[config.mk]
export PLATFORM = asap7
export DESIGN_NAME = hazard_stall_controller_flat
export DESIGN_NICKNAME = d
export VERILOG_FILES = /design/src/rtl/hazard_stall_controller_if.sv /design/src/rtl/hazard_stall_controller.sv /design/src/flat_wrapper.sv
export SDC_FILE = /design/constraint.sdc
export NUM_CORES = 1
export LEC_CHECK = 0
export BUFFER_PORTS_ARGS = -buffer_cell BUFx2_ASAP7_75t_R
export CAP_MARGIN = 25
export CORE_MARGIN = 0.5
export CORE_UTILIZATION = 46
export CORNER = BC
export DETAILED_ROUTE_END_ITERATION = 10
export GPL_ROUTABILITY_DRIVEN = 0
export PLACE_DENSITY_LB_ADDON = 0.3
export SYNTH_ARGS = -nofsm -noshare
export SYNTH_HDL_FRONTEND = slang
export SYNTH_SLANG_ARGS = --single-unit
[constraint.sdc]
# times in ps, capacitances in fF
create_clock -name clk -period 255 [get_ports clk]
set_clock_uncertainty 15 [all_clocks]
set_input_delay 63.75 -clock clk [delete_from_list [all_inputs] [get_ports clk]]
set_output_delay 63.75 -clock clk [all_outputs]
set_load 5 [all_outputs]
[src/rtl/hazard_stall_controller_if.sv]
// Pipeline-to-hazard-controller bundle: per-stage hazard inputs and the
// stage enable/bubble/flush controls driven back into the 5-stage pipe.
interface hazard_stall_controller_if;
    logic        MemRead_EX;
    logic [4:0]  RT_EX;
    logic [4:0]  RS_ID;
    logic [4:0]  RT_ID;
    logic        UseRT_ID;
    logic        BranchTaken_EX;
    logic        MemAccess_MEM;
    logic        MemReady;
    logic        HaltReq;
    logic        PCWrite;
    logic        IFIDWrite;
    logic        IFIDFlush;
    logic        IDEXWrite;
    logic        IDEXBubble;
    logic        EXMEMWrite;
    logic        MEMWBBubble;
    logic        HaltAck;
    logic        MemTimeout;
    logic [15:0] StallCount;
    logic [15:0] FreezeCount;

    modport master (
        output MemRead_EX, RT_EX, RS_ID, RT_ID, UseRT_ID, BranchTaken_EX,
               MemAccess_MEM, MemReady, HaltReq,
        input  PCWrite, IFIDWrite, IFIDFlush, IDEXWrite, IDEXBubble,
               EXMEMWrite, MEMWBBubble, HaltAck, MemTimeout, StallCount, FreezeCount
    );

    modport slave (
        input  MemRead_EX, RT_EX, RS_ID, RT_ID, UseRT_ID, BranchTaken_EX,
               MemAccess_MEM, MemReady, HaltReq,
        output PCWrite, IFIDWrite, IFIDFlush, IDEXWrite, IDEXBubble,
               EXMEMWrite, MEMWBBubble, HaltAck, MemTimeout, StallCount, FreezeCount
    );
endinterface

[src/rtl/hazard_stall_controller.sv]
// Stall/flush/freeze sequencer with halt-drain handshake for the 5-stage MIPS pipe.
// Define HAZARD_STATS_EN to build the StallCount/FreezeCount statistics counters.
module hazard_stall_controller #(
    parameter int DRAIN_CYCLES = 3,
    parameter int MEM_TIMEOUT  = 64
) (
    input  logic                      clk,
    input  logic                      reset,
    hazard_stall_controller_if.slave  bus
);
    localparam int WAIT_W  = (MEM_TIMEOUT > 0) ? $clog2(MEM_TIMEOUT + 1) : 1;
    localparam int DRAIN_W = (DRAIN_CYCLES > 1) ? $clog2(DRAIN_CYCLES) : 1;
    localparam logic [WAIT_W-1:0]  WAIT_MAX   = WAIT_W'(MEM_TIMEOUT);
    localparam logic [WAIT_W-1:0]  WAIT_LAST  = WAIT_W'((MEM_TIMEOUT > 0) ? MEM_TIMEOUT - 1 : 0);
    localparam logic [DRAIN_W-1:0] DRAIN_LAST = DRAIN_W'((DRAIN_CYCLES > 1) ? DRAIN_CYCLES - 1 : 0);

    typedef enum logic [1:0] {RUN, DRAIN, HALTED} state_t;

    state_t              state_q, state_d;
    logic [DRAIN_W-1:0]  drain_cnt_q, drain_cnt_d;
    logic [WAIT_W-1:0]   wait_cnt_q;
    logic                timed_out_q;
    logic                mem_timeout_q;

    logic mem_wait, freeze, loaduse;
    logic pc_write, ifid_write, ifid_flush, idex_write, idex_bubble, exmem_write, memwb_bubble;

    assign mem_wait = bus.MemAccess_MEM && !bus.MemReady;
    assign freeze   = mem_wait && !timed_out_q;
    assign loaduse  = bus.MemRead_EX && (bus.RT_EX != 5'd0) &&
                      ((bus.RT_EX == bus.RS_ID) || (bus.UseRT_ID && (bus.RT_EX == bus.RT_ID)));

    // NOTE: sequential state uses non-blocking assignments; reset is sampled on the clock edge only.
    always_ff @(posedge clk) begin
        if (!reset) begin
            state_q     <= RUN;
            drain_cnt_q <= '0;
        end else begin
            state_q     <= state_d;
            drain_cnt_q <= drain_cnt_d;
        end
    end

    // Once timed out, the counter sits at WAIT_MAX so timed_out_q holds until the wait ends.
    always_ff @(posedge clk) begin
        if (!reset) begin
            wait_cnt_q    <= '0;
            timed_out_q   <= 1'b0;
            mem_timeout_q <= 1'b0;
        end else if (MEM_TIMEOUT == 0 || !mem_wait) begin
            wait_cnt_q  <= '0;
            timed_out_q <= 1'b0;
        end else begin
            if (wait_cnt_q != WAIT_MAX) wait_cnt_q <= wait_cnt_q + 1'b1;
            if (wait_cnt_q == WAIT_LAST) begin
                timed_out_q   <= 1'b1;
                mem_timeout_q <= 1'b1;
            end
        end
    end

    // NOTE: every output of this block gets a default first so no latches are inferred.
    always_comb begin
        state_d      = state_q;
        drain_cnt_d  = drain_cnt_q;
        pc_write     = 1'b1;
        ifid_write   = 1'b1;
        ifid_flush   = 1'b0;
        idex_write   = 1'b1;
        idex_bubble  = 1'b0;
        exmem_write  = 1'b1;
        memwb_bubble = 1'b0;
        if (!reset) begin
            pc_write     = 1'b0;
            ifid_write   = 1'b0;
            ifid_flush   = 1'b1;
            idex_bubble  = 1'b1;
            memwb_bubble = 1'b1;
        end else if (freeze) begin
            pc_write     = 1'b0;
            ifid_write   = 1'b0;
            idex_write   = 1'b0;
            exmem_write  = 1'b0;
            memwb_bubble = 1'b1;
        end else begin
            unique case (state_q)
                RUN: begin
                    if (bus.HaltReq) begin
                        state_d     = DRAIN;
                        drain_cnt_d = '0;
                    end
                end
                DRAIN: begin
                    if (!bus.HaltReq)                 state_d = RUN;
                    else if (drain_cnt_q == DRAIN_LAST) state_d = HALTED;
                    else                              drain_cnt_d = drain_cnt_q + 1'b1;
                end
                HALTED: if (!bus.HaltReq) state_d = RUN;
                default: state_d = RUN;
            endcase
            // A taken branch still latches its target while draining; the flush covers any load-use.
            if (bus.BranchTaken_EX) begin
                ifid_flush  = 1'b1;
                idex_bubble = 1'b1;
            end else if (state_q != RUN || loaduse) begin
                pc_write    = 1'b0;
                ifid_write  = 1'b0;
                idex_bubble = 1'b1;
            end
        end
    end

    assign bus.PCWrite     = pc_write;
    assign bus.IFIDWrite   = ifid_write;
    assign bus.IFIDFlush   = ifid_flush;
    assign bus.IDEXWrite   = idex_write;
    assign bus.IDEXBubble  = idex_bubble;
    assign bus.EXMEMWrite  = exmem_write;
    assign bus.MEMWBBubble = memwb_bubble;
    assign bus.HaltAck     = reset && (state_q == HALTED);
    assign bus.MemTimeout  = reset && mem_timeout_q;

`ifdef HAZARD_STATS_EN
    logic [15:0] stall_cnt_q, freeze_cnt_q;
    logic        stall_hit;

    assign stall_hit = reset && !freeze && !bus.BranchTaken_EX && (state_q == RUN) && loaduse;

    always_ff @(posedge clk) begin
        if (!reset) begin
            stall_cnt_q  <= '0;
            freeze_cnt_q <= '0;
        end else begin
            if (stall_hit && stall_cnt_q != 16'hFFFF)   stall_cnt_q  <= stall_cnt_q + 1'b1;
            if (freeze && freeze_cnt_q != 16'hFFFF)     freeze_cnt_q <= freeze_cnt_q + 1'b1;
        end
    end

    assign bus.StallCount  = reset ? stall_cnt_q  : 16'h0000;
    assign bus.FreezeCount = reset ? freeze_cnt_q : 16'h0000;
`else
    assign bus.StallCount  = 16'h0000;
    assign bus.FreezeCount = 16'h0000;
`endif
endmodule

[src/flat_wrapper.sv]
// flat-port wrapper written by rule: the top's interface ports become plain ports
module hazard_stall_controller_flat 
#(
    parameter int DRAIN_CYCLES = 3,
    parameter int MEM_TIMEOUT  = 64
)
  (clk, reset, bus_MemRead_EX, bus_RT_EX, bus_RS_ID, bus_RT_ID, bus_UseRT_ID, bus_BranchTaken_EX, bus_MemAccess_MEM, bus_MemReady, bus_HaltReq, bus_PCWrite, bus_IFIDWrite, bus_IFIDFlush, bus_IDEXWrite, bus_IDEXBubble, bus_EXMEMWrite, bus_MEMWBBubble, bus_HaltAck, bus_MemTimeout, bus_StallCount, bus_FreezeCount);
  hazard_stall_controller_if bus_i ();
  input  logic clk;
  input  logic reset;
  input wire logic [$bits(bus_i.MemRead_EX)-1:0] bus_MemRead_EX;
  input wire logic [$bits(bus_i.RT_EX)-1:0] bus_RT_EX;
  input wire logic [$bits(bus_i.RS_ID)-1:0] bus_RS_ID;
  input wire logic [$bits(bus_i.RT_ID)-1:0] bus_RT_ID;
  input wire logic [$bits(bus_i.UseRT_ID)-1:0] bus_UseRT_ID;
  input wire logic [$bits(bus_i.BranchTaken_EX)-1:0] bus_BranchTaken_EX;
  input wire logic [$bits(bus_i.MemAccess_MEM)-1:0] bus_MemAccess_MEM;
  input wire logic [$bits(bus_i.MemReady)-1:0] bus_MemReady;
  input wire logic [$bits(bus_i.HaltReq)-1:0] bus_HaltReq;
  output wire logic [$bits(bus_i.PCWrite)-1:0] bus_PCWrite;
  output wire logic [$bits(bus_i.IFIDWrite)-1:0] bus_IFIDWrite;
  output wire logic [$bits(bus_i.IFIDFlush)-1:0] bus_IFIDFlush;
  output wire logic [$bits(bus_i.IDEXWrite)-1:0] bus_IDEXWrite;
  output wire logic [$bits(bus_i.IDEXBubble)-1:0] bus_IDEXBubble;
  output wire logic [$bits(bus_i.EXMEMWrite)-1:0] bus_EXMEMWrite;
  output wire logic [$bits(bus_i.MEMWBBubble)-1:0] bus_MEMWBBubble;
  output wire logic [$bits(bus_i.HaltAck)-1:0] bus_HaltAck;
  output wire logic [$bits(bus_i.MemTimeout)-1:0] bus_MemTimeout;
  output wire logic [$bits(bus_i.StallCount)-1:0] bus_StallCount;
  output wire logic [$bits(bus_i.FreezeCount)-1:0] bus_FreezeCount;
  assign bus_i.MemRead_EX = bus_MemRead_EX;
  assign bus_i.RT_EX = bus_RT_EX;
  assign bus_i.RS_ID = bus_RS_ID;
  assign bus_i.RT_ID = bus_RT_ID;
  assign bus_i.UseRT_ID = bus_UseRT_ID;
  assign bus_i.BranchTaken_EX = bus_BranchTaken_EX;
  assign bus_i.MemAccess_MEM = bus_MemAccess_MEM;
  assign bus_i.MemReady = bus_MemReady;
  assign bus_i.HaltReq = bus_HaltReq;
  assign bus_PCWrite = bus_i.PCWrite;
  assign bus_IFIDWrite = bus_i.IFIDWrite;
  assign bus_IFIDFlush = bus_i.IFIDFlush;
  assign bus_IDEXWrite = bus_i.IDEXWrite;
  assign bus_IDEXBubble = bus_i.IDEXBubble;
  assign bus_EXMEMWrite = bus_i.EXMEMWrite;
  assign bus_MEMWBBubble = bus_i.MEMWBBubble;
  assign bus_HaltAck = bus_i.HaltAck;
  assign bus_MemTimeout = bus_i.MemTimeout;
  assign bus_StallCount = bus_i.StallCount;
  assign bus_FreezeCount = bus_i.FreezeCount;
  hazard_stall_controller #(.DRAIN_CYCLES(DRAIN_CYCLES), .MEM_TIMEOUT(MEM_TIMEOUT)) u_core (.clk(clk), .reset(reset), .bus(bus_i));
endmodule
==> results.yml, run 1 <==
run_status:
  status: "finished with violations"
  violations: "negative setup slack"
sta:
  hold_violations: 0
  worstMarginPinSlew_ps: 41.8
  setup_viol: 3
  fin_tns_setup_ps: -1.50
  layout_min_cycle_time_ps: 256
  fin_hold_ws_ps: 28.1
  slew_headroom_pct: 86.9
  fmax_mhz: 3910
  fin_crit_sh_pct: 100
  rsz0062_at_grt: "true"
  maxSlewViolCount: 0
  setup_slack_ps: -0.785
hold_path:
  hold_path_class: "reg -> reg"
  hold_depth: 2
  worstHoldStart: "u_core.mem_timeout_q"
  whs_endpoint: "u_core.mem_timeout_q"
cts:
  clock_path_buffers: 2
  insertion_delay_ps: 31
  h-tree-depth: 1
  cts.reportedPaths.clkPinSlew_ps: 17
  cts-root-buf: "BUFx2"
  cts_tree: "done"
  cts_made_buffers: 3
  ctsHoldBuffers: 0
  cts_sinks: 13
critical_path:
  r2r_setup_slack_ps: 86
  rr_endpoint: "u_core.wait_cnt_q[6]"
  path_class: "in -> out"
  reg2regPathDepth: 4
  worstReg2RegStart: "u_core.wait_cnt_q[0]"
  critPathRequiredTime_ps: 176
  crit_path_end_kind: "primary output"
  startpoint_type: "primary input"
  cp.arrival_ps: 177
  cp_max_fo: 3
synthesis:
  ys_warn_count: 1
  synth.largest_area_cell: "DFFHQNx1"
  netlist_area_um2: 15.2
  ys_ff_latch: 13
  synth_cell_types: 31
  avgSynthCellArea_um2: 0.117
  synthFlopType: "DFFHQNx1"
  yosys-top-cells-count: "BUFx2 (34), DFFHQNx1 (13), XNOR2x2 (11)"
  synth_most_common_cell: "BUFx2"
  synth_top_cell_area_share_pct: 25.0
  synth_async_sr_flop_share_pct: 0
  yosysSeqAreaShare_pct: 25.0
  ys_top_cells_by_area: "DFFHQNx1 (25%), BUFx2 (16%), XNOR2x2 (12%)"
  syn_inst: 130
power:
  finalPower_w: 0.000195
  powerDensity_mw_per_mm2: 10400
  p_leak_nw: 11.3
  ir_worst_vdd_mv: 5.31
die:
  core_um2: 32.1
  die_width_um: 6.74
  pin_count: 64
  rows: 21
  initial_core_util_pct: 47.2
  die_area_um2: 45.4
  die_h_um: 6.74
detailed_routing:
  drt_wl_total_um: 258
  ant_nets: 0
  routedLengthm2_um: 76
  dr.pass1.iters: 2
  routed-via-count: 1132
  drc: 0
  dr.first_iter.drc_count: 17
  wire_per_inst_um: 1.23
  routed_via_density: 5.39
  dr_wl_m4_um: 25
  dr_wl_m3_um: 136
cells_and_area:
  synthToLayoutAreaGrowth_pct: 23.8
  final_core_util_pct: 58.4
  drive_gt1_share_pct: 47.6
  layout.nets: 192
  diodes: 0
place:
  hpwl_um: 210
  place.port_buffers: 31
  place_ws_ps: -9.46
global_route:
  grt_pass1_wl_um: 427
  overflow: 0
  grt_max_degree: 9
  grt_usage_pct: 7.52
  grt_pass1_vias: 1162
flow_run:
  drv_cap: 0
==> final cells by class <==
class / count / area (um^2)
inverters: 12 / 0.583
repair buffers: 38 / 3.25
tie cells: 32 / 1.40
multi-input cells: 69 / 8.24
flip-flops and latches: 13 / 3.79
fillers: 193 / 13.4
clock buffers: 4 / 0.292
well taps: 42 / 1.22
==> worst max-delay path by stage <==
| stage | start | endpoint | slack, ps | depth (start not counted) |
|---|---|---|---|---|
| floorplan | bus_RT_EX[0] | bus_PCWrite | -10 | 5 |
| global placement | bus_RT_EX[0] | bus_IDEXBubble | -8 | 6 |
| detailed placement | bus_RT_EX[4] | bus_IDEXBubble | -9 | 6 |
| CTS | bus_RT_EX[2] | bus_PCWrite | 0.06 | 6 |
| global route | u_core.timed_out_q | bus_PCWrite | -5 | 6 |
| finish | bus_RT_EX[2] | bus_IFIDWrite | -0.8 | 6 |
==> placed cells by master, fill, tap and decap left out, types with 2 or more instances in the layout <==
cell	instances
AND4x1	4
NOR2x1	2
XOR2x2	2
OA31x2	2
OR2x2	2
AND5x1	2
AO31x2	2
BUFx4f	2
AO21x1	2
OR3x1	3
TIELOx1	32
BUFx2	25
BUFx6f	3
AND3x1	9
OR5x1	2
INVx2	2
NAND2x1	4
BUFx3	12
XNOR2x2	11
INVx1	9
AO32x1	3
DFFHQNx1	13
AND2x2	9
==> critical path, cell delays in order <==
cell and delay [ps]:
BUFx3 12, XNOR2x2 21, AND5x1 27, AO21x1 15
AOI221x1 15, BUFx3 22
==> metrics by stage <==
stage          instances  area (um^2)
5_1_grt              210         18.8
3_3_place_gp         203         17.8
4_1_cts              210         18.8
3_5_place_dp         203         17.8
6_report             210         18.8
2_1_floorplan        161         16.6
==> logic make-up after synthesis <==
| family | synth area share, % |
|---|---|
| XOR/XNOR | 13.8 |
| AO/OA/AOI/OAI | 16.4 |
| buffers and inverters | 20.8 |
| AND/OR/NAND/NOR | 23.7 |
| flip-flops | 25.0 |
| other | 0.288 |
==> layer usage <==
metal	GRT usage, %	vias up	part of all wire [%]
M7	0	-	0
M1	-	451	-
M3	16.2	96	53
M5	4.60	0	8.1
M4	2.14	45	9.7
M6	0	0	0
M2	13.8	540	29
==> repair_timing <==
action | CTS | global route
pin swaps | 5 | 1
endpoints found under the setup margin | 3 | 3
setup buffers | 3 | 0
resized for setup | 18 | 0
==> report_power, final <==
group / internal, W / switching [W] / total [W]
logic: 0.0000293 / 0.0000395 / 0.0000689
registers: 0.0000777 / 0.00000167 / 0.0000793
clock network: 0.0000209 / 0.0000260 / 0.0000468
==> registers in the layout (all words and copies together), names as in the netlist <==
signal and count:
u_core.state_q 2, u_core.mem_timeout_q 1, u_core.wait_cnt_q 7, u_core.drain_cnt_q 2, u_core.timed_out_q 1
No activity file was read; power rests on OpenSTA's default activity.
==> inputs of run 2 (changes only) <==
--- a/config.mk
+++ b/config.mk
@@ -5,10 +5,11 @@
 export SDC_FILE = /design/constraint.sdc
 export NUM_CORES = 1
 export LEC_CHECK = 0
+export ABC_AREA = 1
 export BUFFER_PORTS_ARGS = -buffer_cell BUFx2_ASAP7_75t_R
 export CAP_MARGIN = 25
 export CORE_MARGIN = 0.5
-export CORE_UTILIZATION = 46
+export CORE_UTILIZATION = 48
 export CORNER = BC
 export DETAILED_ROUTE_END_ITERATION = 10
 export GPL_ROUTABILITY_DRIVEN = 0
==> constraint.sdc (replaced) <==
# times in ps, capacitances in fF
create_clock -name clk -period 255 [get_ports clk]
set_clock_uncertainty 15 [all_clocks]
set_input_delay 63.75 -clock clk [delete_from_list [all_inputs] [get_ports clk]]
set_output_delay 63.75 -clock clk [all_outputs]
set_load 1 [all_outputs]
==> run 2 against run 1 <==
Net effect: the run now ends clean; synthesized cell count rose by 19%; cell area rose by 9.4%; core utilization fell by 0.19 points; register-to-register slack barely moved; global-route usage fell by 1.3 points; die area rose by 8.4%; via count fell by 0.35%; maximum frequency rose by 2.5%; area after synthesis rose by 15%; total power rose by 16%; largest power group unchanged.
==> results.yml, run 2 <==
run_status:
  status: "completed"
synthesis:
  synth_cell_types: 26
  synthAdderAreaFrac_pct: 0
  synth.largest_area_cell: "DFFHQNx1"
  synth_most_common_cell: "BUFx2"
  ys_ff_latch: 13
  ys_warn_count: 1
  avgSynthCellArea_um2: 0.112
  syn_inst: 155
  yosys-top-cells-count: "BUFx2 (34), INVx1 (16), NAND2x1 (15), NOR2x1 (14), DFFHQNx1 (13)"
  synthFlopType: "DFFHQNx1"
  synth_comb_area_leader: "simple AND/OR/NAND/NOR gates"
  synth-compound-area-share_pct: 11.9
  ys_top_cells_by_area: "DFFHQNx1 (22%), BUFx2 (14%), XOR2x2 (9.2%)"
  synth-simple-area-share_pct: 30.3
  yosysSeqAreaShare_pct: 21.8
  synthXorXnorAreaFrac_pct: 16.6
  synth_top_cell_area_share_pct: 21.8
  netlist_area_um2: 17.4
  synth_async_sr_flop_share_pct: 0
critical_path:
  cp.arrival_ps: 171
  crit_path_end_kind: "primary output"
  startpoint_type: "primary input"
  slowest_stage: "XNOR2x2"
  cp_max_fo: 5
  max_stage_delay_ps: 26
  crit_family: "simple AND/OR/NAND/NOR gates"
  worstPathCellList: "BUFx3 > XNOR2x2 > NAND2x1 > NOR3x1 > OAI21x1 > NAND2x1 > AOI21x1 > BUFx3"
  critPathRequiredTime_ps: 176
  path_class: "in -> out"
  path_buf_inv: 2
detailed_routing:
  ant_nets: 0
  routed-via-count: 1128
  dr.first_iter.drc_count: 5
  dr_wl_m4_um: 23
  routedLengthm2_um: 80
  dr_wl_m3_um: 123
  wire_per_inst_um: 1.06
  drc: 0
  routed_via_density: 4.90
  dr.pass1.iters: 2
  drt_wl_total_um: 244
power:
  p_sw_w: 0.0000659
  p_int_w: 0.000160
  swShare_pct: 29.2
  ir_worst_vdd_mv: 3.83
  powerDensity_mw_per_mm2: 11000
  p_seq_share_pct: 37.0
  p_leak_nw: 12.3
  power_frac_comb_pct: 32.9
  pwr-share-clk_pct: 30.1
flow_run:
  drv_cap: 0
cts:
  cts_made_buffers: 3
  cts.reportedPaths.clkPinSlew_ps: 17
  clock_path_buffers: 2
  ctsHoldBuffers: 0
  cts-root-buf: "BUFx2"
  cts_tree: "done"
  insertion_delay_ps: 31
  cts_sinks: 13
  h-tree-depth: 1
cells_and_area:
  final_core_util_pct: 58.2
  final.fill_count: 227
  drive_gt1_share_pct: 36.0
  synthToLayoutAreaGrowth_pct: 18.2
  top_regs: "u_core.wait_cnt_q: 7 flops, u_core.drain_cnt_q: 2 flops, u_core.state_q: 2 flops"
  final_common_cell: "TIELOx1"
  largest-register: "u_core.wait_cnt_q"
  layout.nets: 210
  diodes: 0
  final_cell_mix: "TIELOx1 (32), BUFx2 (27), INVx1 (15), NAND2x1 (15)"
  largest_reg_flops: 7
global_route:
  grt_pass1_vias: 1111
  grt_max_degree: 9
  grt_usage_pct: 6.27
  grt_pass1_wl_um: 406
  overflow: 0
sta:
  fin_crit_sh_pct: 97.9
  setup_viol: 0
  hold_violations: 0
  fmax_mhz: 4010
  slew_headroom_pct: 83.5
  fin_hold_ws_ps: 21.7
  maxSlewViolCount: 0
  layout_min_cycle_time_ps: 250
  worstMarginPinSlew_ps: 52.7
  fin_tns_setup_ps: 0
  rsz0062_at_grt: "false"
place:
  hpwl_um: 226
  place.port_buffers: 31
die:
  die_h_um: 7.02
  pin_count: 64
  initial_core_util_pct: 49.3
  core_um2: 35.3
  die_area_um2: 49.2
  die_width_um: 7.02
  rows: 22
hold_path:
  hold_path_class: "reg -> reg"
run 2: per-layer routing:
metal	GRT usage (%)	part of all wire (%)
M3	13.3	50
M2	11.7	33
M4	2.39	9.4
M7	0	0
M6	0	0
M5	3.17	7.0
run 2: worst register-to-register path, stage by stage (launching register included):
cell and delay [ps]:
DFFHQNx1 50, NOR2x2 17, AND3x1 20, NAND2x2 14
NOR2x2 14, OR2x2 21, AOI21x1 8
run 2: timing repair:
action | CTS | global route
endpoints found under the setup margin | 2 | 2
resized for setup | 7 | 9
pin swaps | 8 | 10
setup buffers | 0 | 0
cloned | 0 | 0
run 2: metrics by stage:
step	std cells	area [um^2]	setup slack (ps)	power, W
3_5_place_dp	226	19.7	-4.77	0.000158
3_3_place_gp	226	19.7	-3.21	0.000157
6_report	230	20.5	5.43	0.000226
4_1_cts	230	20.3	0.318	0.000224
2_1_floorplan	186	18.7	16.6	0.000151
5_1_grt	230	20.5	0.0626	0.000233
run 2: layout make-up:
| type | instances | area [um^2] | area share, % |
|---|---|---|---|
| multi-input cells | 89 | 10.3 | 50.0 |
| flip-flops and latches | 13 | 3.79 | 18.5 |
| repair buffers | 31 | 2.57 | 12.5 |
| tie cells | 32 | 1.40 | 6.81 |
| well taps | 44 | 1.28 | 6.25 |
| inverters | 17 | 0.773 | 3.76 |
| clock buffers | 4 | 0.452 | 2.20 |
run 2: cells by family after synthesis:
| family | count (synthesis) |
|---|---|
| other | 1 |
| AOI/OAI and AO/OA | 18 |
| DFF | 13 |
| buffers and inverters | 52 |
| xor gates and xnor gates | 18 |
| and+or+nand+nor | 53 |
run 2: final timing paths:
check | depth (start not counted) | endpoint | startpoint | slack [ps]
worst min register to register | 1 | u_core.mem_timeout_q | u_core.mem_timeout_q | 22
worst max-delay path | 8 | bus_IFIDWrite | bus_RT_EX[4] | 5
worst max register to register | 6 | u_core.wait_cnt_q[6] | u_core.wait_cnt_q[0] | 86
worst min-delay path | 1 | u_core.mem_timeout_q | u_core.mem_timeout_q | 22
run 2: power by group through the flow:
| stage | combinational, W | clock (W) | sequential (W) |
|---|---|---|---|
| CTS | 0.0000722 | 0.0000688 | 0.0000835 |
| detailed placement | 0.0000711 | 0 | 0.0000864 |
| global route | 0.0000777 | 0.0000720 | 0.0000836 |
| global placement | 0.0000704 | 0 | 0.0000863 |
| floorplan | 0.0000651 | 0 | 0.0000861 |
| finish | 0.0000743 | 0.0000680 | 0.0000835 |
==> inputs of run 3 (changes only) <==
--- a/config.mk
+++ b/config.mk
@@ -8,7 +8,7 @@
 export ABC_AREA = 1
 export BUFFER_PORTS_ARGS = -buffer_cell BUFx2_ASAP7_75t_R
 export CAP_MARGIN = 25
-export CORE_MARGIN = 0.5
+export CORE_MARGIN = 3
 export CORE_UTILIZATION = 48
 export CORNER = BC
 export DETAILED_ROUTE_END_ITERATION = 10
==> run 3 against run 2 <==
Net effect: non-clock buffer count rose by 1; register-to-register slack improved by 3 ps; cell area grew 1.2%; hold slack improved by 1.0 ps; routed wire length increased by 76%; total power down 7.7%; via count rose by 3.8%; clock power shrank 32%; critical path type unchanged; largest cell class unchanged; highest routed layer unchanged.
==> results.yml, run 3 (synthesized netlist as in run 2, its figures left out) <==
run_status:
  status: "completed"
cts:
  cts_made_buffers: 3
  cts_sinks: 13
  ctsHoldBuffers: 0
  insertion_delay_ps: 31
  h-tree-depth: 1
  cts-root-buf: "BUFx2"
  clock_path_buffers: 2
  cts.reportedPaths.clkPinSlew_ps: 17
  cts_tree: "done"
detailed_routing:
  dr_wl_m3_um: 161
  dr_wl_m4_um: 96
  routedLengthm2_um: 128
  drt_wl_total_um: 429
  routed_via_density: 5.11
  drc: 0
  routed-via-count: 1171
  top_layer_used: "M5"
  dr.first_iter.drc_count: 18
  ant_nets: 0
  wire_per_inst_um: 1.87
  dr.pass1.iters: 2
critical_path:
  cpMostUsedCell: "NAND2x1"
  cp_max_fo: 2
  crit_family: "simple AND/OR/NAND/NOR gates"
  path_buf_inv: 2
  path_class: "in -> out"
  max_stage_delay_ps: 25
  worstPathCellList: "BUFx2 > XNOR2x2 > NAND2x1 > NOR3x1 > OAI21x1 > NAND2x1 > AOI21x1 > BUFx3"
  slowest_stage: "XNOR2x2"
  crit_path_end_kind: "primary output"
  cp.arrival_ps: 172
  critPathRequiredTime_ps: 176
  startpoint_type: "primary input"
cells_and_area:
  final_common_cell: "TIELOx1"
  layout.nets: 211
  largest_reg_flops: 7
  largest-register: "u_core.wait_cnt_q"
  drive_gt1_share_pct: 36.4
  stdcell_count: 229
  final_cell_mix: "TIELOx1 (32), BUFx2 (24), INVx1 (15), NAND2x1 (15)"
  diodes: 0
  top_regs: "u_core.wait_cnt_q: 7 flops, u_core.drain_cnt_q: 2 flops, u_core.state_q: 2 flops"
  synthToLayoutAreaGrowth_pct: 19.6
die:
  pin_count: 64
  die_area_um2: 144
  die_width_um: 12.0
  initial_core_util_pct: 51.6
  core_um2: 33.7
  rows: 21
  die_h_um: 12.0
sta:
  rsz0062_at_grt: "false"
  fmax_mhz: 3990
  worstMarginPinSlew_ps: 51.4
  setup_slack_ps: 4.54
  setup_viol: 0
  slew_headroom_pct: 83.9
  fin_hold_ws_ps: 22.7
  hold_violations: 0
  fin_crit_sh_pct: 98.2
  maxSlewViolCount: 0
  layout_min_cycle_time_ps: 250
global_route:
  grt_usage_pct: 3.46
  grt_pass1_wl_um: 622
  grt_max_degree: 8
  overflow: 0
  grt_pass1_vias: 1190
hold_path:
  hold_path_class: "reg -> reg"
power:
  p_leak_nw: 12.7
  powerDensity_mw_per_mm2: 10000
  ir_worst_vdd_mv: 2.53
place:
  place_ws_ps: -6.80
  hpwl_um: 388
  place.port_buffers: 31
  dpl.cell_count: 225
flow_run:
  drv_cap: 0
## run 3: changes by cell type in the layout (fill, tap and decap cells not counted), sizes merged
cell | before | now
BUF | 35 | 36
## run 3: final timing paths
| kind | start | endpoint | slack, ps | cells after the start |
|---|---|---|---|---|
| setup / recovery | bus_RT_ID[2] | bus_IFIDWrite | 5 | 8 |
| hold reg to reg | u_core.mem_timeout_q | u_core.mem_timeout_q | 23 | 1 |
| setup reg to reg | u_core.wait_cnt_q[0] | u_core.wait_cnt_q[6] | 89 | 6 |
| hold / removal | u_core.mem_timeout_q | u_core.mem_timeout_q | 23 | 1 |
## run 3: where the power goes
part | switching (W) | internal (W) | total (W)
Clock | 0.0000255 | 0.0000209 | 0.0000464
Sequential | 0.00000315 | 0.0000804 | 0.0000835
Combinational | 0.0000386 | 0.0000399 | 0.0000786
## run 3: final cells by class
cell class	count	area [um^2]
sequential	13	3.79
timing repair buffer	32	3.03
fill	189	12.9
tie	32	1.40
clock buffer	4	0.292
tap	42	1.22
multi-input combinational	89	10.3
inverter	17	0.773
## run 3: what timing repair did
| action | CTS | global route |
|---|---|---|
| gates resized for setup | 9 | 16 |
| pin swaps | 7 | 11 |
| hold endpoints to repair | 0 | 0 |
| endpoints found under the setup margin | 2 | 2 |
| setup buffers | 0 | 0 |
## run 3: worst register-to-register path, stage delays in order, from the launching register on
cell      delay [ps]
DFFHQNx1          49
NOR2x2            16
AND3x1            20
NAND2x2           14
NOR2x2            13
OR2x2             21
AOI21x1            8
## run 3: metal layers
layer	track usage [%]	vias to the layer above
M3	5.58	80
M1	-	484
M4	4.13	28
M5	2.39	0
M6	0	0
M2	5.42	579
M7	0	-
## run 3: per-stage QoR
step                      area [um^2]  utilization [%]  TNS [ps]  power (W)
after CTS                        20.2             60.0         0   0.000205
after floorplan                  18.7                -         0   0.000151
after global routing             20.8             61.7         0   0.000217
after detailed placement         19.7             58.6     -13.3   0.000159
final                            20.8             61.7         0   0.000208
after global placement           19.7             58.6     -9.79   0.000158
